This design was run with modified .lib files in place of the original ASAP7 PDK's. Gate delays, capacitances and power were changed (see the excerpt below), so these are not the results of the original ASAP7. The PDK's .lef, .gds and wire RC files are unchanged.

File: src/rtl/fetch_pkg.sv
// Shared definitions for the instruction fetch unit: default widths and FSM states.
package fetch_pkg;

  localparam int AW_DEF = 8;
  localparam int IW_DEF = 16;

  typedef enum logic [1:0] {
    S_START = 2'd0,
    S_FETCH = 2'd1,
    S_DRAIN = 2'd2,
    S_ISSUE = 2'd3
  } fetch_state_t;

endpackage

File: src/rtl/fetch_unit.sv
// Instruction fetch FSM: reads program memory at the external PC, holds the result in ir
// until downstream takes it, and handles redirects including one in flight to memory.
module fetch_unit
  import fetch_pkg::*;
#(
  parameter int AW = AW_DEF,
  parameter int IW = IW_DEF
) (
  input  logic          clk,
  input  logic          clr,
  input  logic [AW-1:0] pc_q,
  output logic [AW-1:0] pc_d,
  output logic          mem_req,
  output logic [AW-1:0] mem_addr,
  input  logic          mem_ack,
  input  logic [IW-1:0] mem_rdata,
  output logic [IW-1:0] ir,
  output logic          ir_valid,
  input  logic          ir_ready,
  input  logic          br_take,
  input  logic [AW-1:0] br_target
);

  fetch_state_t  state_q, state_d;
  logic [AW-1:0] addr_q, addr_d;
  logic [IW-1:0] ir_q, ir_d;
  logic          load_addr;

  always_comb begin
    state_d   = state_q;
    addr_d    = addr_q;
    ir_d      = ir_q;
    pc_d      = pc_q;
    load_addr = 1'b0;
    case (state_q)
      S_START: begin
        pc_d      = br_take ? br_target : '0;
        state_d   = S_FETCH;
        load_addr = 1'b1;
      end
      S_FETCH: begin
        if (br_take) begin
          pc_d = br_target;
          if (mem_ack) begin
            state_d   = S_FETCH;
            load_addr = 1'b1;
          end else begin
            state_d = S_DRAIN;
          end
        end else if (mem_ack) begin
          ir_d    = mem_rdata;
          pc_d    = pc_q + AW'(1);
          state_d = S_ISSUE;
        end
      end
      // The outstanding read still belongs to the old address; wait it out with addr held.
      S_DRAIN: begin
        if (br_take) pc_d = br_target;
        if (mem_ack) begin
          state_d   = S_FETCH;
          load_addr = 1'b1;
        end
      end
      S_ISSUE: begin
        if (br_take) begin
          pc_d      = br_target;
          state_d   = S_FETCH;
          load_addr = 1'b1;
        end else if (ir_ready) begin
          state_d   = S_FETCH;
          load_addr = 1'b1;
        end
      end
      default: state_d = S_START;
    endcase
    if (load_addr) addr_d = pc_d;
    // Drives the external PC to zero on the reset edge as well.
    if (!clr) pc_d = '0;
  end

  always_ff @(posedge clk) begin
    if (!clr) begin
      state_q <= S_START;
      addr_q  <= '0;
      ir_q    <= '0;
    end else begin
      state_q <= state_d;
      addr_q  <= addr_d;
      ir_q    <= ir_d;
    end
  end

  assign mem_req  = (state_q == S_FETCH) || (state_q == S_DRAIN);
  assign mem_addr = addr_q;
  assign ir       = ir_q;
  assign ir_valid = (state_q == S_ISSUE);

endmodule
File: config.mk
export PLATFORM = asap7
export DESIGN_NAME = fetch_unit
export DESIGN_NICKNAME = d
export VERILOG_FILES = /design/src/rtl/fetch_pkg.sv /design/src/rtl/fetch_unit.sv
export SDC_FILE = /design/constraint.sdc
export NUM_CORES = 1
export LEC_CHECK = 0
export ABC_AREA = 1
export BC_NLDM_LIB_FILES = /design/modified/asap7sc7p5t_AO_RVT_FF_nldm_211120.lib /design/modified/asap7sc7p5t_INVBUF_RVT_FF_nldm_220122.lib /design/modified/asap7sc7p5t_OA_RVT_FF_nldm_211120.lib /design/modified/asap7sc7p5t_SIMPLE_RVT_FF_nldm_211120.lib /design/modified/asap7sc7p5t_SEQ_RVT_FF_nldm_220123.lib
export BUFFER_PORTS_ARGS = -buffer_cell BUFx3_ASAP7_75t_R
export CAP_MARGIN = 5
export CORE_ASPECT_RATIO = 0.8
export CORE_MARGIN = 1
export CORE_UTILIZATION = 50
export CORNER = BC
export CTS_CLUSTER_SIZE = 28
export DETAILED_ROUTE_END_ITERATION = 10
export PLACE_DENSITY = 0.91
export REMOVE_ABC_BUFFERS = 1
export SYNTH_ARGS = -nofsm -noshare
export SYNTH_HDL_FRONTEND = slang
export SYNTH_SLANG_ARGS = --single-unit
export TNS_END_PERCENT = 1
File: constraint.sdc
# times in ps, capacitances in fF
create_clock -name clk -period 440 [get_ports clk]
set_input_delay 66 -clock clk [delete_from_list [all_inputs] [get_ports clk]]
set_output_delay 66 -clock clk [all_outputs]
set_load 2 [all_outputs]
File: asap7_excerpts/config.mk
# Excerpt of asap7/config.mk
# A value set with ?= is a default, which the design's own settings replace.
export DONT_USE_CELLS          = *x1p*_ASAP7* *xp*_ASAP7*
export DONT_USE_CELLS          += SDF* ICG*
export IO_PLACER_H             ?= M4
export IO_PLACER_V             ?= M5
export MIN_ROUTING_LAYER       ?= M2
export MIN_CLK_ROUTING_LAYER   ?= M4
export MAX_ROUTING_LAYER       ?= M7
File: asap7_excerpts/tech.lef
# Excerpt of asap7/lef/asap7_tech_1x_201209.lef
LAYER M2
  TYPE ROUTING ;
  DIRECTION HORIZONTAL ;
  WIDTH 0.018 ;
  PITCH 0.045 0.036 ;
END M2
LAYER M3
  TYPE ROUTING ;
  DIRECTION VERTICAL ;
  PITCH 0.036 ;
  WIDTH 0.018 ;
END M3
LAYER M4
  TYPE ROUTING ;
  DIRECTION HORIZONTAL ;
  PITCH 0.048 ;
  WIDTH 0.024 ;
END M4
LAYER M5
  TYPE ROUTING ;
  DIRECTION VERTICAL ;
  PITCH 0.048 ;
  WIDTH 0.024 ;
END M5
LAYER M6
  TYPE ROUTING ;
  DIRECTION HORIZONTAL ;
  PITCH 0.064 ;
  WIDTH 0.032 ;
END M6
LAYER M7
  TYPE ROUTING ;
  DIRECTION VERTICAL ;
  PITCH 0.064 ;
  WIDTH 0.032 ;
  TYPE ROUTING ;
  DIRECTION VERTICAL ;
END M7
# Excerpt of asap7/lef/asap7sc7p5t_28_R_1x_220121a.lef
SITE asap7sc7p5t
  CLASS CORE ;
  SIZE 0.054 BY 0.270 ;
END asap7sc7p5t
File: asap7_excerpts/setRC.tcl
# Excerpt of asap7/setRC.tcl
# kohm/um and fF/um, for estimates until the routed wires are extracted.
set_layer_rc -layer M2 -resistance 4.62311E-02 -capacitance 1.84542E-01
set_layer_rc -layer M3 -resistance 3.63251E-02 -capacitance 1.53955E-01
set_layer_rc -layer M4 -resistance 2.03083E-02 -capacitance 1.89434E-01
set_layer_rc -layer M5 -resistance 1.93005E-02 -capacitance 1.71593E-01
set_layer_rc -layer M6 -resistance 1.18619E-02 -capacitance 1.76146E-01
set_layer_rc -layer M7 -resistance 1.25311E-02 -capacitance 1.47030E-01
set_wire_rc -signal -resistance 3.23151E-02 -capacitance 1.73323E-01
set_wire_rc -clock -resistance 5.13971E-02 -capacitance 1.44549E-01
File: asap7_excerpts/modified/cells.lib
/* modified .lib (not the original values) */
/* An excerpt, not the whole library; the values are the modified ones that the flow read. It holds,
   for a selection of cell families, the type with the most instances after synthesis of the first
   run. Some cells of the worst setup path after synthesis of the first run are included. Delay
   tables are given for some arcs of that path, cut to the rows and columns near its slews and
   loads. Of an arc's conditions, only those that set its delay on the path are kept. Further tables
   are examples, with their first few index points only. Units and nominal conditions, the same in
   each file, are given once. Other cells, attributes and tables are omitted. */
/* /design/modified/asap7sc7p5t_AO_RVT_FF_nldm_211120.lib (modified) */
library (asap7sc7p5t_AO_RVT_FF_nldm_211120) {
  delay_model : table_lookup;
  capacitive_load_unit (1,ff);
  leakage_power_unit : "1pW";
  time_unit : "1ps";
  voltage_unit : "1V";
  nom_voltage : 0.77;
  lu_table_template (delay_template_7x7_x1) {
    variable_1 : input_net_transition;
    variable_2 : total_output_net_capacitance;
  }
  cell (AOI21x1_ASAP7_75t_R) {
    area : 0.11664;
    leakage_power () {
      value : 117.149;
    }
    pin (Y) {
      direction : output;
      function : "(!A1 * !B) + (!A2 * !B)";
      max_capacitance : 23.04;
      timing () {
        related_pin : "A2";
        timing_sense : negative_unate;
        timing_type : combinational;
        cell_rise (delay_template_7x7_x1) {
          index_1 ("10, 20, 40");
          index_2 ("1.44, 2.88");
          values ( \
            "14.8213, 19.9615", \
            "17.7435, 23.3004", \
            "22.0018, 28.4679" \
          );
        }
      }
    }
    pin (A1) {
      direction : input;
      capacitance : 1.27698;
    }
    pin (A2) {
      direction : input;
      capacitance : 1.12246;
    }
    pin (B) {
      direction : input;
      capacitance : 1.27887;
    }
  }
}
/* /design/modified/asap7sc7p5t_INVBUF_RVT_FF_nldm_220122.lib (modified) */
library (asap7sc7p5t_INVBUF_RVT_FF_nldm_211120) {
  lu_table_template (delay_template_7x7_x1) {
    variable_1 : input_net_transition;
    variable_2 : total_output_net_capacitance;
  }
  power_lut_template (power_template_7x7_x1) {
    variable_1 : input_transition_time;
    variable_2 : total_output_net_capacitance;
  }
  cell (BUFx2_ASAP7_75t_R) {
    area : 0.0729;
    leakage_power () {
      value : 156.561;
    }
    pin (Y) {
      direction : output;
      function : "A";
      max_capacitance : 92.16;
      timing () {
        related_pin : "A";
        timing_sense : positive_unate;
        timing_type : combinational;
        cell_rise (delay_template_7x7_x1) {
          index_1 ("5, 10");
          index_2 ("1.44, 2.88");
          values ( \
            "23.6127, 27.8683", \
            "26.45, 30.6947" \
          );
        }
      }
    }
    pin (A) {
      direction : input;
      capacitance : 0.790548;
    }
  }
  cell (INVx1_ASAP7_75t_R) {
    area : 0.04374;
    leakage_power () {
      value : 46.9673;
    }
    pin (Y) {
      direction : output;
      function : "!A";
      max_capacitance : 46.08;
      timing () {
        related_pin : "A";
        timing_sense : negative_unate;
        timing_type : combinational;
        cell_fall (delay_template_7x7_x1) {
          index_1 ("20, 40");
          index_2 ("1.44, 2.88");
          values ( \
            "12.5986, 17.805", \
            "16.1407, 23.1809" \
          );
        }
      }
      internal_power () {
        related_pin : "A";
        rise_power (power_template_7x7_x1) {
          index_1 ("5, 10, 20");
          index_2 ("0.72, 1.44, 2.88");
          values ( \
            "0.162359, 0.167214, 0.171199", \
            "0.156323, 0.159246, 0.162204", \
            "0.158432, 0.159573, 0.160526" \
          );
        }
      }
    }
    pin (A) {
      direction : input;
      capacitance : 0.74525;
    }
  }
}
/* /design/modified/asap7sc7p5t_OA_RVT_FF_nldm_211120.lib (modified) */
library (asap7sc7p5t_OA_RVT_FF_nldm_211120) {
  lu_table_template (delay_template_7x7_x1) {
    variable_1 : input_net_transition;
    variable_2 : total_output_net_capacitance;
  }
  cell (OA211x2_ASAP7_75t_R) {
    area : 0.11664;
    leakage_power () {
      value : 207.654;
    }
    pin (Y) {
      direction : output;
      function : "(A1 * B * C) + (A2 * B * C)";
      max_capacitance : 92.16;
    }
    pin (A1) {
      direction : input;
      capacitance : 0.622341;
    }
    pin (A2) {
      direction : input;
      capacitance : 0.655982;
    }
    pin (B) {
      direction : input;
      capacitance : 0.50257;
    }
    pin (C) {
      direction : input;
      capacitance : 0.51435;
    }
  }
  cell (OA21x2_ASAP7_75t_R) {
    area : 0.10206;
    pin (Y) {
      direction : output;
      function : "(A1 * B) + (A2 * B)";
      max_capacitance : 92.16;
      timing () {
        related_pin : "B";
        timing_sense : positive_unate;
        timing_type : combinational;
        when : "(A1 * A2)";
        cell_fall (delay_template_7x7_x1) {
          index_1 ("20, 40, 80");
          index_2 ("1.44, 2.88");
          values ( \
            "27.8522, 31.2467", \
            "35.2429, 38.7851", \
            "45.5277, 49.3492" \
          );
        }
      }
    }
    pin (A1) {
      direction : input;
      capacitance : 0.711111;
    }
    pin (A2) {
      direction : input;
      capacitance : 0.745763;
    }
    pin (B) {
      direction : input;
      capacitance : 0.731769;
    }
  }
}
/* /design/modified/asap7sc7p5t_SIMPLE_RVT_FF_nldm_211120.lib (modified) */
library (asap7sc7p5t_SIMPLE_RVT_FF_nldm_250407) {
  lu_table_template (delay_template_7x7) {
    variable_1 : input_net_transition;
    variable_2 : total_output_net_capacitance;
  }
  power_lut_template (power_template_7x7) {
    variable_1 : input_transition_time;
    variable_2 : total_output_net_capacitance;
  }
  cell (AND2x4_ASAP7_75t_R) {
    area : 0.1458;
    cell_leakage_power : 255.896;
    leakage_power () {
      value : 255.896;
    }
    pin (Y) {
      direction : output;
      function : "(A * B)";
      max_capacitance : 184.32;
      timing () {
        related_pin : "A";
        timing_sense : positive_unate;
        timing_type : combinational;
        cell_rise (delay_template_7x7) {
          index_1 ("5, 10, 20");
          index_2 ("2.88, 5.76, 11.52");
          values ( \
            "25.628, 30.1503, 37.9561", \
            "27.3922, 31.9154, 39.7248", \
            "30.4721, 35.0219, 42.8876" \
          );
        }
      }
    }
    pin (A) {
      direction : input;
      capacitance : 1.16214;
    }
    pin (B) {
      direction : input;
      capacitance : 1.11992;
    }
  }
  cell (NAND2x1_ASAP7_75t_R) {
    area : 0.08748;
    cell_leakage_power : 73.0228;
    leakage_power () {
      value : 73.0228;
    }
    pin (Y) {
      direction : output;
      function : "(!A) + (!B)";
      max_capacitance : 46.08;
      timing () {
        related_pin : "B";
        timing_sense : negative_unate;
        timing_type : combinational;
        cell_rise (delay_template_7x7) {
          index_1 ("40, 80");
          index_2 ("1.44, 2.88, 5.76");
          values ( \
            "20.7278, 27.8147, 38.9015", \
            "28.1444, 37.4347, 52.1106" \
          );
        }
      }
      internal_power () {
        related_pin : "B";
        rise_power (power_template_7x7) {
          index_1 ("5, 10");
          index_2 ("0.72, 1.44");
          values ( \
            "0.274532, 0.300152", \
            "0.250389, 0.272617" \
          );
        }
      }
    }
    pin (A) {
      direction : input;
      capacitance : 1.26241;
    }
    pin (B) {
      direction : input;
      capacitance : 1.26424;
    }
  }
  cell (NOR2x1_ASAP7_75t_R) {
    area : 0.08748;
    cell_leakage_power : 41.2856;
    leakage_power () {
      value : 41.2856;
    }
    pin (Y) {
      direction : output;
      function : "(!A * !B)";
      max_capacitance : 46.08;
      timing () {
        related_pin : "A";
        timing_sense : negative_unate;
        timing_type : combinational;
        cell_fall (delay_template_7x7) {
          index_1 ("80, 160");
          index_2 ("2.88, 5.76");
          values ( \
            "51.5801, 70.8649", \
            "67.606, 93.0579" \
          );
        }
      }
      timing () {
        related_pin : "B";
        timing_sense : negative_unate;
        timing_type : combinational;
        cell_fall (delay_template_7x7) {
          index_1 ("10, 20, 40");
          index_2 ("1.44, 2.88");
          values ( \
            "16.4209, 22.7684", \
            "20.682, 28.2546", \
            "26.2756, 36.2134" \
          );
        }
      }
    }
    pin (A) {
      direction : input;
      capacitance : 1.38359;
    }
    pin (B) {
      direction : input;
      capacitance : 1.40232;
    }
  }
  cell (OR4x1_ASAP7_75t_R) {
    area : 0.10206;
    cell_leakage_power : 116.093;
    leakage_power () {
      value : 116.093;
    }
    pin (Y) {
      direction : output;
      function : "(A) + (B) + (C) + (D)";
      max_capacitance : 46.08;
      timing () {
        related_pin : "A";
        timing_sense : positive_unate;
        timing_type : combinational;
        cell_rise (delay_template_7x7) {
          index_1 ("5, 10, 20");
          index_2 ("0.72, 1.44, 2.88");
          values ( \
            "16.9161, 20.4088, 26.9591", \
            "19.3331, 22.83, 29.3995", \
            "22.6649, 26.2315, 32.8569" \
          );
        }
      }
    }
    pin (A) {
      direction : input;
      capacitance : 0.637222;
    }
    pin (B) {
      direction : input;
      capacitance : 0.595236;
    }
    pin (C) {
      direction : input;
      capacitance : 0.593964;
    }
    pin (D) {
      direction : input;
      capacitance : 0.61153;
    }
  }
  cell (XNOR2x2_ASAP7_75t_R) {
    area : 0.16038;
    cell_leakage_power : 270.139;
    leakage_power () {
      value : 270.139;
    }
    pin (Y) {
      direction : output;
      function : "(A * B) + (!A * !B)";
      max_capacitance : 92.16;
      timing () {
        related_pin : "A";
        timing_sense : non_unate;
        timing_type : combinational;
        cell_rise (delay_template_7x7) {
          index_1 ("5, 10, 20");
          index_2 ("1.44, 2.88, 5.76");
          values ( \
            "35.6647, 39.5646, 46.5664", \
            "37.652, 41.5612, 48.5559", \
            "41.1302, 45.0344, 52.0472" \
          );
        }
      }
    }
    pin (A) {
      direction : input;
      capacitance : 1.4502;
    }
    pin (B) {
      direction : input;
      capacitance : 1.35922;
    }
  }
}
/* /design/modified/asap7sc7p5t_SEQ_RVT_FF_nldm_220123.lib (modified) */
library (asap7sc7p5t_SEQ_RVT_FF_nldm_220123) {
  lu_table_template (delay_template_7x7) {
    variable_1 : input_net_transition;
    variable_2 : total_output_net_capacitance;
  }
  power_lut_template (passive_power_template_7x1) {
    variable_1 : input_transition_time;
  }
  cell (DFFHQNx1_ASAP7_75t_R) {
    area : 0.2916;
    leakage_power () {
      value : 281.805;
    }
    pin (QN) {
      direction : output;
      function : "IQN";
      max_capacitance : 46.08;
      timing () {
        related_pin : "CLK";
        timing_sense : non_unate;
        timing_type : rising_edge;
        cell_rise (delay_template_7x7) {
          index_1 ("5, 10");
          index_2 ("5.76, 11.52");
          values ( \
            "87.8042, 114.933", \
            "90.4558, 117.607" \
          );
        }
      }
    }
    pin (CLK) {
      direction : input;
      capacitance : 0.490689;
      internal_power () {
        when : "(!D * !QN)";
        fall_power (passive_power_template_7x1) {
          index_1 ("5, 10, 20");
          values ( \
            "0.59125, 0.586477, 0.58223" \
          );
        }
      }
    }
    pin (D) {
      direction : input;
      capacitance : 0.584069;
    }
    ff (IQN,IQNN) {
      clocked_on : "CLK";
      next_state : "!D";
    }
  }
}
The following results are with the modified .lib, not the original.
# Word-level counts from Yosys, hierarchy flattened
# Index checks and enable logic that the tools add are counted.
[word_totals]
output_inout_bits = 34
regBits = 26
input_bits = 37
elab_cells = 34
[op_classes]
n_bitwise = 1
mux = 18
eq_ne = 6
n_reduce_logical = 5
n_addsub = 1
[op_table]
columns = ["op", "n"]
rows = [
  ["$mux W8", 5],
  ["$pmux W8 S3", 1],
  ["$mux W2", 6],
  ["$add A8 B1 Y8 const B", 1],
  ["$pmux W2 S4", 1],
  ["$reduce_and A3 Y1", 2],
  ["$eq A2 B2 Y1 const B", 2],
  ["$mux W1", 4],
  ["$pmux W1 S4", 1],
  ["$ne A3 B1 Y1 const B", 1],
  ["$ne A3 B3 Y1 const B", 1],
  ["$eq A2 B1 Y1 const B", 1],
  ["$logic_not A2 Y1", 1],
  ["$ne A2 B2 Y1 const B", 1],
  ["$reduce_or A2 Y1", 1],
  ["$logic_or A1 B1 Y1", 1],
  ["$not A1 Y1", 1],
]

# Longest topological paths before layout
# Gate-level depths: netlist of the first run.
[logic_depth]
depth_word = 5
ltp_mapped = 10
mapped_depth_nobuf = 9

# Worst setup path after synthesis of the first run
# Ideal clock, no wire load.
[synth_path]
kind = "reg-to-output"
startpoint = "register state_q[0]"
endpoint = "output pc_d[3]"
required_ps = 374.0
path_slack_ps = 93.0
stages_incl_launch_ff = 7
arrival_time_ps = 281.0
path_buffers = 0
path_cell_list = "DFFHQNx1 NOR2x1 NAND2x1 INVx1 OA21x2 AOI21x1 NOR2x1"
[synth_between]
elab_chain_cells = 4
word_cells_on_any_way = 7
cone_classes = "eq/ne (3); mux (2); reduce/logical (2)"
[synth_lines]
columns = ["item", "line", "text"]
rows = [
  ["start: declaration", "fetch_unit.sv:24", "fetch_state_t state_q, state_d;"],
  ["start signal: assignment", "fetch_unit.sv:87", "state_q <= state_d;"],
  ["$eq A2 B2 Y1", "fetch_unit.sv:35", "case (state_q)"],
  ["$reduce_or A2 Y1 (no source line)", "n/a", ""],
  ["$pmux W8 S3 *", "fetch_unit.sv:35", ""],
  ["$mux W8 *", "fetch_unit.sv:78", "if (!clr) pc_d = '0;"],
  ["end: declaration", "fetch_unit.sv:12", "output logic [AW-1:0] pc_d,"],
]
# Mark *: on every way between the ends. The rest lies on a longest branch, timed or not.

# Worst setup path after layout of the first run
[layout_path]
startpoint = "register state_q[1]"
endpoint = "output pc_d[1]"
# The elaborated chain is that of the path after synthesis.

# Use of the excerpt's cells after synthesis of the first run
[synth_cell_usage]
columns = ["cell_type", "n", "area_um2"]
rows = [
  ["NAND2x1", 47, 4.112],
  ["INVx1", 44, 1.925],
  ["DFFHQNx1", 26, 7.582],
  ["OA211x2", 16, 1.866],
  ["AOI21x1", 14, 1.633],
  ["NOR2x1", 11, 0.962],
  ["OA21x2", 5, 0.510],
  ["BUFx2", 4, 0.292],
  ["OR4x1", 2, 0.204],
  ["XNOR2x2", 1, 0.160],
  ["AND2x4", 1, 0.146],
  ["types not in the excerpt (15)", 35, 4.214],
  ["total", 206, 23.605],
]

# Slew, load and delay along the worst setup path after synthesis of the first run
# Ideal clock, no wire load.
[synth_launch]
kind = "reg-to-output"
launch_clock_arrival_ps = 0.0
[synth_path_arcs]
columns = ["cell_type", "pins", "edges", "in_slew_ps", "load_fF", "arc_delay_ps"]
rows = [
  ["DFFHQNx1", "CLK to QN", "rise to rise", 0.0, 7.09, 91.4],
  ["NOR2x1", "A to Y", "rise to fall", 84.1, 4.61, 64.2],
  ["NAND2x1", "B to Y", "fall to rise", 77.1, 2.09, 31.7],
  ["INVx1", "A to Y", "rise to fall", 36.8, 2.00, 18.2],
  ["OA21x2", "B to Y", "fall to fall", 22.5, 1.12, 28.0],
  ["AOI21x1", "A2 to Y", "fall to rise", 13.4, 2.66, 20.3],
  ["NOR2x1", "B to Y", "rise to fall", 30.7, 2.00, 27.1],
]
[synth_path_end]
arrival_time_ps = 281.0
required_ps = 374.0
path_slack_ps = 93.0

The following results are with the modified .lib, not the original.
==> results by group, run 1 <==
Run status
  – Run status: complete, but fails checks
  – Violated checks: negative setup slack

Global route
  – Vias in the first global route: ~1.9k
  – GRT Util Overall: a little over 8%
  – Pin count of the biggest net entering global routing: 33
  – Grt ovf: 0
  – First-pass GRT wire length: 831 um

Drt
  – Initial DRC Count: 26
  – DR pass1 iterations: 2
  – Routed M4 length: a little over 50 um
  – M3 routed WL: 238 um
  – Via/cell ratio: 5.83
  – WL final: 501 um
  – DR WL/cell: between 1.5 and 2 um
  – Vias: 1902
  – WL M2: roughly 170 um
  – Final ANT Viol Nets: 0
  – # DRC: 0

Timing
  – PnR worst setup slack: -8.53 ps
  – Count of final hold-check violations: 0
  – Worst Skew: roughly 6.2 ps
  – Period utilisation layout: 102%
  – Worst slew margin: 52.8%
  – Measured slew at the worst slew-check pin: 151 ps
  – Setup TNS: -42.7 ps
  – Max Slew Vio Count: 0
  – RSZ-0062 raised after global routing: true
  – Setup violations, final: 7
  – FMAX: approximately 2200 MHz
  – Min Clock Period, post-route: between 400 and 500 ps

Logic synthesis
  – Top_reg_cell synth: DFFHQNx1
  – Syn Area/Cell: 0.115 sq um
  – Top cell type's share of synthesized area: 32.1%
  – FF+latch count, synth: 26
  – Sequential share of the synthesized area: between 30% and 40%
  – Top-count cell post-synth: NAND2x1
  – Top cells by area, synth: DFFHQNx1, NAND2x1, INVx1
  – Synth warnings: 1
  – Mapped cell area: 23.6 sq um
  – FFs w/ async S/R, synth: 0%
  – Netlist cell types: 26
  – Area leader, netlist: DFFHQNx1
  – Post-Synthesis Cells: ~200
  – Commonest cells in the netlist: NAND2x1, INVx1, DFFHQNx1

Pwr
  – Total internal power: 0.139 mW
  – Clock share of power: approximately a fifth
  – Max VDD drop: 0.00338 V
  – Comb power frac: 41.6%
  – Leak: 32.4 nW
  – Switching pwr: 0.0777 mW
  – Power density over cell area: 6820 mW/mm^2
  – Flop pwr share: between 30 and 40%
  – Net Sw Frac: 35.9%

Finish
  – Antenna cells: 0
  – Share of cells above drive strength 1: between 40% and 50%
  – Fin area: 31.7 sq um
  – Cell Count, Final, Fillers Out: 326
  – Area delta synth->final: 34.4%
  – Final net count: 320

Placement
  – GPL Wtd Cong: approximately 0.5
  – DP Worst Slack: slightly above 50 ps
  – PortBufs: 70
  – Placed cell area: 30.2 sq um
  – Placed cells: 313
  – HPWL after DPL: 400 um

Run
  – MaxCap Viol Count: 0

Worst hold path
  – HP Class: input pin to register

Clock tree
  – Inserted Clock Buffers: 3
  – H-Tree Level Count: 1
  – CTS tree: done
  – Worst-Skew Late Latency: a little over 70 ps
  – Post-CTS Hold Buffers: 0
  – CTS sink count: 26
  – Root Buffer: BUFx2
  – Clock transition at the registers of the reported paths: ~54 ps
  – Clk buf depth: 2

Worst setup path
  – Kind of start point of the critical path: register
  – Reg-to-reg setup timing slack: 58 ps
  – WS Path Type: register to primary output
  – Slowest stage delay, CP: 110 ps
  – Max FO, Critical Path: 4
  – CP most frequent cell: NAND2x2
  – Crit path DAT: 383 ps
  – Req. time, crit path: 374 ps
  – CP Cell Sequence: NAND2x2 > INVx3 > NAND2x2 > XOR2x2 > INVx2 > AOI22x1 > NOR2x1 > BUFx3
  – Crit end category: primary output
  – Crit-path slowest cell: DFFHQNx2

Floorplanning
  – Die area: between 70 and 80 sq um
  – Rows: 22
  – Die width: 9.68 um
  – Initial Util: 52.2%
  – Core area: 45.2 sq um
  – IO Pins: 71
  – Die H: 8.15 um
[through the flow]
step	hold slack [ps]	utilization [%]	power (mW)
after detailed placement	76.2	66.8	0.172
after global placement	77.1	66.8	0.171
after CTS	17.8	70.0	0.216
final	18.9	70.1	0.216
after floorplan	67.3	-	0.141
after global routing	12.7	70.1	0.224
[routing by layer]
metal	part of all wire (%)	GRT usage (%)
M7	0	0
M6	0	0
M5	8.8	4.21
M4	10	3.48
M3	48	16.3
M2	33	16.6
[power groups by stage]
stage / sequential, mW / combinational, mW / clock [mW]
5_1_grt: 0.0870 / 0.0937 / 0.0430
2_1_floorplan: 0.0883 / 0.0530 / 0
4_1_cts: 0.0863 / 0.0894 / 0.0406
3_5_place_dp: 0.0882 / 0.0840 / 0
3_3_place_gp: 0.0882 / 0.0833 / 0
6_report: 0.0863 / 0.0899 / 0.0402
[registers in the layout (all words and copies together) (netlist names)]
signal,flops
mem_addr,8
ir,16
state_q,2
[critical path: cells and delay by family, from the launching register on]
family | cells | cell delay, ps
DFF | 1 | 110
buffers and inverters | 3 | 68
and+or+nand+nor | 3 | 62
xor gates and xnor gates | 1 | 47
AOI/OAI and AO/OA | 1 | 21
[final cells by class]
type / instances / area, sq um
clock buffer: 4 / 0.335
fill: 231 / 13.5
inverter: 51 / 2.46
multi-input combinational: 120 / 12.8
sequential: 26 / 7.61
tap: 44 / 1.28
timing repair buffer: 81 / 7.20
[what timing repair did]
action                     in CTS  in global routing
resized for setup              13                  0
setup buffers                   8                  1
pin swaps                       4                  1
setup endpoints to repair       8                  7
[worst paths after layout]
| check | start | end | depth (start not counted) |
|---|---|---|---|
| max | state_q[1] | pc_d[1] | 8 |
| min | mem_rdata[7] | ir[7] | 2 |
| max reg2reg | state_q[1] | mem_addr[2] | 7 |
| min reg2reg | mem_addr[3] | mem_addr[3] | 3 |
[cells by family (layout without fill, tap and decap cells)]
group / count (synthesis) / in the layout / synth area share [%]
xor gates and xnor gates: 2 / 2 / 1.36
DFF: 26 / 26 / 32.1
and+or+nand+nor: 70 / 70 / 28.7
buffers and inverters: 60 / 136 / 14.3
AOI/OAI and AO/OA: 48 / 48 / 23.5
[cells in the final DEF, fill, tap and decap left out, drive strengths merged]
cell / synthesis / final
XOR2: 1 / 1
OR4: 2 / 2
NAND3: 5 / 5
AND4: 1 / 1
OA211: 16 / 16
BUF: 9 / 85
DFFHQN: 26 / 26
AOI21: 14 / 14
OAI21: 2 / 2
INV: 51 / 51
AO21: 4 / 4
NAND2: 49 / 49
AND2: 1 / 1
NOR2: 12 / 12
AO22: 2 / 2
AOI22: 4 / 4
XNOR2: 1 / 1
AO32: 1 / 1
OA21: 5 / 5
No activity file was read; power rests on OpenSTA's default activity.
==> inputs of run 2 (changes only) <==
--- a/config.mk
+++ b/config.mk
@@ -9,7 +9,7 @@
 export BC_NLDM_LIB_FILES = /design/modified/asap7sc7p5t_AO_RVT_FF_nldm_211120.lib /design/modified/asap7sc7p5t_INVBUF_RVT_FF_nldm_220122.lib /design/modified/asap7sc7p5t_OA_RVT_FF_nldm_211120.lib /design/modified/asap7sc7p5t_SIMPLE_RVT_FF_nldm_211120.lib /design/modified/asap7sc7p5t_SEQ_RVT_FF_nldm_220123.lib
 export BUFFER_PORTS_ARGS = -buffer_cell BUFx3_ASAP7_75t_R
 export CAP_MARGIN = 5
-export CORE_ASPECT_RATIO = 0.8
+export CORE_ASPECT_RATIO = 1.4
 export CORE_MARGIN = 1
 export CORE_UTILIZATION = 50
 export CORNER = BC
The following results are with the modified .lib, not the original.
==> run 2 against run 1 <==
The run still ends with negative setup slack unresolved. Sequential power is essentially flat. Routed wire length shrank 8.0%. Via count shrank 0.47%. Non-clock buffer count shrank 2. First-iteration DRC count shrank 19%. Maximum frequency shrank 0.93%. Die area grew 0.30%. Cell count grew 3.4%. Clock skew shrank 0.40 ps. Highest routed layer unchanged.
==> results by group, run 2 (synthesis results as in run 1) <==
Run status
  – Run status: complete, but fails checks
  – Violated checks: negative setup slack

Pwr
  – Total internal power: 0.132 mW
  – Leak: 32.0 nW
  – Comb power frac: 42.6%
  – Clock share of power: ~16%
  – Net Sw Frac: 36.4%
  – Max VDD drop: between 0.003 and 0.004 V
  – Switching pwr: ~0.076 mW
  – Flop pwr share: a little over two fifths
  – Power density over cell area: 6510 mW/mm^2

Finish
  – Fillcell total: 243
  – Leading cell type in the layout, fill and taps excluded: BUFx3
  – Area delta synth->final: 34.9%
  – Commonest non-fill, non-tap cells in the layout: BUFx3, NAND2x1, INVx1
  – Antenna cells: 0
  – Flip-flop count of the largest register after layout: 16
  – Fin area: approximately 32 sq um
  – Final net count: 318
  – Share of cells above drive strength 1: 44.4%

Clock tree
  – Clock transition at the registers of the reported paths: 52 ps
  – Post-CTS Hold Buffers: 0
  – Worst-Skew Late Latency: 71 ps
  – H-Tree Level Count: 1
  – Inserted Clock Buffers: 3
  – CTS tree: done
  – Root Buffer: BUFx2
  – Clk buf depth: 2
  – CTS sink count: 26

Worst setup path
  – Slowest stage delay, CP: 112 ps
  – Worst R2R Start: state_q[1]
  – Crit path DAT: 387 ps
  – Crit-path slowest cell: DFFHQNx2
  – Crit Reg-Reg Endpoint: mem_addr[2]
  – CP Cell Sequence: NAND2x2 > INVx3 > NAND2x2 > XOR2x2 > INVx2 > AOI22x1 > NOR2x1 > BUFx3
  – Crit end category: primary output
  – Max FO, Critical Path: 5
  – Kind of start point of the critical path: register
  – Critical Path Start: state_q[1]
  – Reg-to-reg setup timing slack: 56 ps
  – CP most frequent cell: NAND2x2
  – Req. time, crit path: between 300 and 400 ps
  – WS Path Type: register to primary output
  – R2R depth: 9
  – CP endpoint: pc_d[1]

Worst hold path
  – HP Class: input pin to register

Timing
  – Max Slew Vio Count: 0
  – Worst Skew: 5.82 ps
  – Setup violations, final: 6
  – Min Clock Period, post-route: around 450 ps
  – Period utilisation layout: 103%
  – Worst slew margin: between 50% and 60%
  – RSZ-0062 raised after global routing: true
  – Count of final hold-check violations: 0
  – PnR worst setup slack: -12.7 ps
  – Measured slew at the worst slew-check pin: 150 ps
  – FMAX: 2210 MHz

Global route
  – Vias in the first global route: 1830
  – Grt ovf: 0
  – GRT Util Overall: under 10%
  – Pin count of the biggest net entering global routing: 33
  – First-pass GRT wire length: 764 um

Placement
  – DP Worst Slack: 47.6 ps
  – HPWL after DPL: 374 um
  – PortBufs: 70
  – GPL Wtd Cong: 0.498
  – Placed cell area: slightly above 30 sq um

Drt
  – Initial DRC Count: 21
  – Via/cell ratio: between 5 and 6
  – DR WL/cell: ~1.4 um
  – WL final: 461 um
  – # DRC: 0
  – Final ANT Viol Nets: 0
  – DR pass1 iterations: 2
  – Vias: 1893

Floorplanning
  – IO Pins: 71
  – Die area: 79.1 sq um
  – Die H: 10.1 um
  – Initial Util: 52.2%
  – Core area: 45.2 sq um
  – Die width: 7.81 um
  – Rows: 29

Run
  – MaxCap Viol Count: 0
-- run 2: power groups by stage --
stage	clock (mW)	sequential [mW]	combinational, mW
after floorplan	0	0.0883	0.0530
after global placement	0	0.0881	0.0833
after detailed placement	0	0.0882	0.0837
after CTS	0.0338	0.0865	0.0876
after global routing	0.0360	0.0872	0.0919
final	0.0328	0.0863	0.0882
-- run 2: worst min-delay path by stage --
stage	cells after the start	slack, ps	endpoint	startpoint
4_1_cts	2	19	ir[14]	mem_rdata[14]
3_3_place_gp	3	75	mem_addr[5]	mem_addr[5]
3_5_place_dp	3	76	mem_addr[5]	mem_addr[5]
6_report	2	21	ir[14]	mem_rdata[14]
5_1_grt	2	16	ir[1]	mem_rdata[1]
2_1_floorplan	2	67	mem_addr[3]	clr
-- run 2: metrics by stage --
| stage | hold WS (ps) | power (mW) | cells | util, % | setup TNS [ps] |
|---|---|---|---|---|---|
| after floorplan | 67.3 | 0.141 | 197 | - | 0 |
| after detailed placement | 76.3 | 0.172 | 327 | 67.7 | 0 |
| after CTS | 18.7 | 0.208 | 335 | 70.0 | -43.9 |
| final | 20.8 | 0.207 | 337 | 70.4 | -40.1 |
| after global routing | 15.6 | 0.215 | 337 | 70.4 | -124 |
| after global placement | 75.5 | 0.171 | 327 | 67.7 | 0 |
-- run 2: critical path: cells and delay by family (launching register included) --
kind | cells | cell delay, ps
and+or+nand+nor | 3 | 67
AOI/OAI and AO/OA | 1 | 21
xor gates and xnor gates | 1 | 47
buffers and inverters | 3 | 67
DFF | 1 | 112
-- run 2: area by class of cell --
cell class / instances / area [sq um] / share of cell area [%]
timing repair buffer: 79 / 7.03 / 22.1
sequential: 26 / 7.61 / 23.9
inverter: 51 / 2.46 / 7.74
tap: 58 / 1.69 / 5.31
multi-input combinational: 120 / 12.8 / 40.3
clock buffer: 3 / 0.219 / 0.687
-- run 2: what timing repair did --
| item | 4_1_cts | 5_1_grt |
|---|---|---|
| gates resized for setup | 13 | 0 |
| setup buffers | 5 | 2 |
| hold endpoints to repair | 0 | 0 |
| pin swaps | 5 | 5 |
| setup endpoints to repair | 8 | 7 |
-- run 2: per-layer routing --
metal	wire length [um]	vias to the layer above	share of wire, %	global-route usage (%)
M2	154	965	33	14.1
M5	28	0	6.1	3.08
M4	57	34	12	3.62
M1	-	787	-	-
M7	0	-	0	0
M6	0	0	0	0
M3	221	107	48	15.6
==> inputs of run 3 (changes only) <==
--- a/config.mk
+++ b/config.mk
@@ -9,9 +9,11 @@
 export BC_NLDM_LIB_FILES = /design/modified/asap7sc7p5t_AO_RVT_FF_nldm_211120.lib /design/modified/asap7sc7p5t_INVBUF_RVT_FF_nldm_220122.lib /design/modified/asap7sc7p5t_OA_RVT_FF_nldm_211120.lib /design/modified/asap7sc7p5t_SIMPLE_RVT_FF_nldm_211120.lib /design/modified/asap7sc7p5t_SEQ_RVT_FF_nldm_220123.lib
 export BUFFER_PORTS_ARGS = -buffer_cell BUFx3_ASAP7_75t_R
 export CAP_MARGIN = 5
+export CELL_PAD_IN_SITES_DETAIL_PLACEMENT = 1
+export CELL_PAD_IN_SITES_GLOBAL_PLACEMENT = 1
 export CORE_ASPECT_RATIO = 1.4
 export CORE_MARGIN = 1
-export CORE_UTILIZATION = 50
+export CORE_UTILIZATION = 37
 export CORNER = BC
 export CTS_CLUSTER_SIZE = 28
 export DETAILED_ROUTE_END_ITERATION = 10
The following results are with the modified .lib, not the original.
==> run 3 against run 2 <==
The flow still finishes with violations (negative setup slack). Flip-flop and latch count is the same. Clock skew increased by 0.31 ps. Worst setup slack got worse by 1.4 ps. Register-to-register slack is essentially flat. Sequential share of layout area is 0.43 points lower. Clock-buffer cell count grew 1. Die area is 27% higher. Via count shrank 0.21%. Maximum frequency shrank 0.30%. Non-clock buffer count rose by 2. Core utilization down 18 points. Clock power is 25% higher. Critical endpoint is now pc_d[0]. Largest power group unchanged. Highest routed layer unchanged.
==> results by group, run 3 (synthesis results as in run 1) <==
Global route
  – Vias in the first global route: 1945
  – Pin count of the biggest net entering global routing: 33
  – Grt ovf: 0
  – First-pass GRT wire length: 859 um
  – GRT Util Overall: 6.50%

Drt
  – Vias: 1889
  – Initial DRC Count: 27
  – WL final: 531 um
  – Final ANT Viol Nets: 0
  – DR pass1 iterations: 3
  – DR WL/cell: 1.52 um
  – Via/cell ratio: between 5 and 6
  – # DRC: 0

Timing
  – FMAX: 2200 MHz
  – Worst slew margin: 52.2%
  – Setup TNS: -53.0 ps
  – Measured slew at the worst slew-check pin: roughly 150 ps
  – Worst Skew: 6.13 ps
  – Count of final hold-check violations: 0
  – Min Clock Period, post-route: between 400 and 500 ps
  – RSZ-0062 raised after global routing: true
  – Worst hold slack: 18.3 ps
  – PnR worst setup slack: -14.1 ps
  – Setup violations, final: 7
  – Max Slew Vio Count: 0
  – Period utilisation layout: 103%

Finish
  – Post-Route Utilization: about 53%
  – Cell Count, Final, Fillers Out: between 300 and 400
  – Final net count: 320
  – Commonest non-fill, non-tap cells in the layout: BUFx3, NAND2x1, INVx1
  – Share of cells above drive strength 1: 45.0%
  – Fillcell total: 487
  – Antenna cells: 0
  – Area delta synth->final: 37.4%
  – Flip-flop count of the largest register after layout: 16
  – Leading cell type in the layout, fill and taps excluded: BUFx3
  – Fin area: approximately 32 sq um

Run status
  – Violated checks: negative setup slack
  – Run status: complete, but fails checks

Clock tree
  – Worst-Skew Late Latency: about 72 ps
  – H-Tree Level Count: 1
  – CTS sink count: 26
  – Clock transition at the registers of the reported paths: 56 ps
  – CTS tree: done
  – Clk buf depth: 2
  – Inserted Clock Buffers: 3
  – Root Buffer: BUFx2

Pwr
  – Max VDD drop: 0.00151 V
  – Power, Total: 0.217 mW
  – Leak: 32.5 nW
  – Power density over cell area: approximately 6700 mW/mm^2

Worst setup path
  – Crit path DAT: 388 ps
  – WS Path Type: register to primary output
  – CP most frequent cell: BUFx3
  – Worst R2R Start: state_q[1]
  – R2R depth: 9
  – Kind of start point of the critical path: register
  – Max FO, Critical Path: 4
  – Crit end category: primary output
  – Crit Reg-Reg Endpoint: mem_addr[2]
  – Reg-to-reg setup timing slack: 57 ps
  – Crit-path slowest cell: DFFHQNx2
  – Slowest stage delay, CP: 111 ps
  – CP Cell Sequence: NAND2x2 > BUFx3 > XNOR2x2 > AOI22x1 > NOR2x1 > BUFx3
  – Req. time, crit path: 374 ps

Floorplanning
  – Rows: 34
  – Core area: 61.5 sq um
  – Die area: about 100 sq um
  – Initial Util: 38.4%
  – IO Pins: 71
  – Die H: between 10 and 15 um
  – Die width: 8.75 um

Placement
  – PortBufs: 70
  – Placed cells: 337
  – HPWL after DPL: 434 um
  – DP Worst Slack: 44.4 ps
  – GPL Wtd Cong: 0.515
  – Placed cell area: just over 30 sq um

Worst hold path
  – Min-Delay Path Depth: 2
  – HP Class: input pin to register
  – Hold Path End: ir[1]
  – HP Start: mem_rdata[1]

Run
  – MaxCap Viol Count: 0
-- run 3: critical path: cells and delay by family (launching register included) --
family,cells,cell delay (ps)
buffers and inverters,2,80
xor gates and xnor gates,1,45
and+or+nand+nor,2,56
AOI/OAI and AO/OA,1,23
DFF,1,111
-- run 3: how the worst max path moves through the flow --
| stage | start | to |
|---|---|---|
| floorplan | state_q[1] | pc_d[1] |
| global placement | state_q[1] | mem_addr[1] |
| detailed placement | state_q[1] | mem_addr[1] |
| CTS | state_q[1] | pc_d[1] |
| global route | state_q[0] | pc_d[3] |
| finish | state_q[1] | pc_d[0] |
-- run 3: layout make-up --
type | count | area, sq um | area share (%)
Tap cell | 68 | 1.98 | 6.12
Sequential cell | 26 | 7.61 | 23.5
Timing Repair Buffer | 81 | 7.20 | 22.2
Inverter | 51 | 2.46 | 7.60
Clock buffer | 4 | 0.335 | 1.03
Multi-Input combinational cell | 120 | 12.8 | 39.6
-- run 3: metal layers --
layer,GRT usage [%],wire (um),up-vias
M1,-,-,792
M2,13.4,201,954
M3,13.9,267,112
M4,1.85,38,31
M5,2.23,23,0
M6,0,0,0
M7,0,0,-
-- run 3: power breakdown --
group	internal, mW	switching, mW	total [mW]
combinational	0.0442	0.0454	0.0897
clock	0.0146	0.0263	0.0409
sequential	0.0802	0.00629	0.0865
-- run 3: what timing repair did --
action                                  4_1_cts  5_1_grt
endpoints found under the setup margin        8        7
hold buffers                                  0        0
gates resized for setup                      13        0
setup buffers                                 6        3
pin swaps                                     4        4
endpoints found under the hold margin         0        0
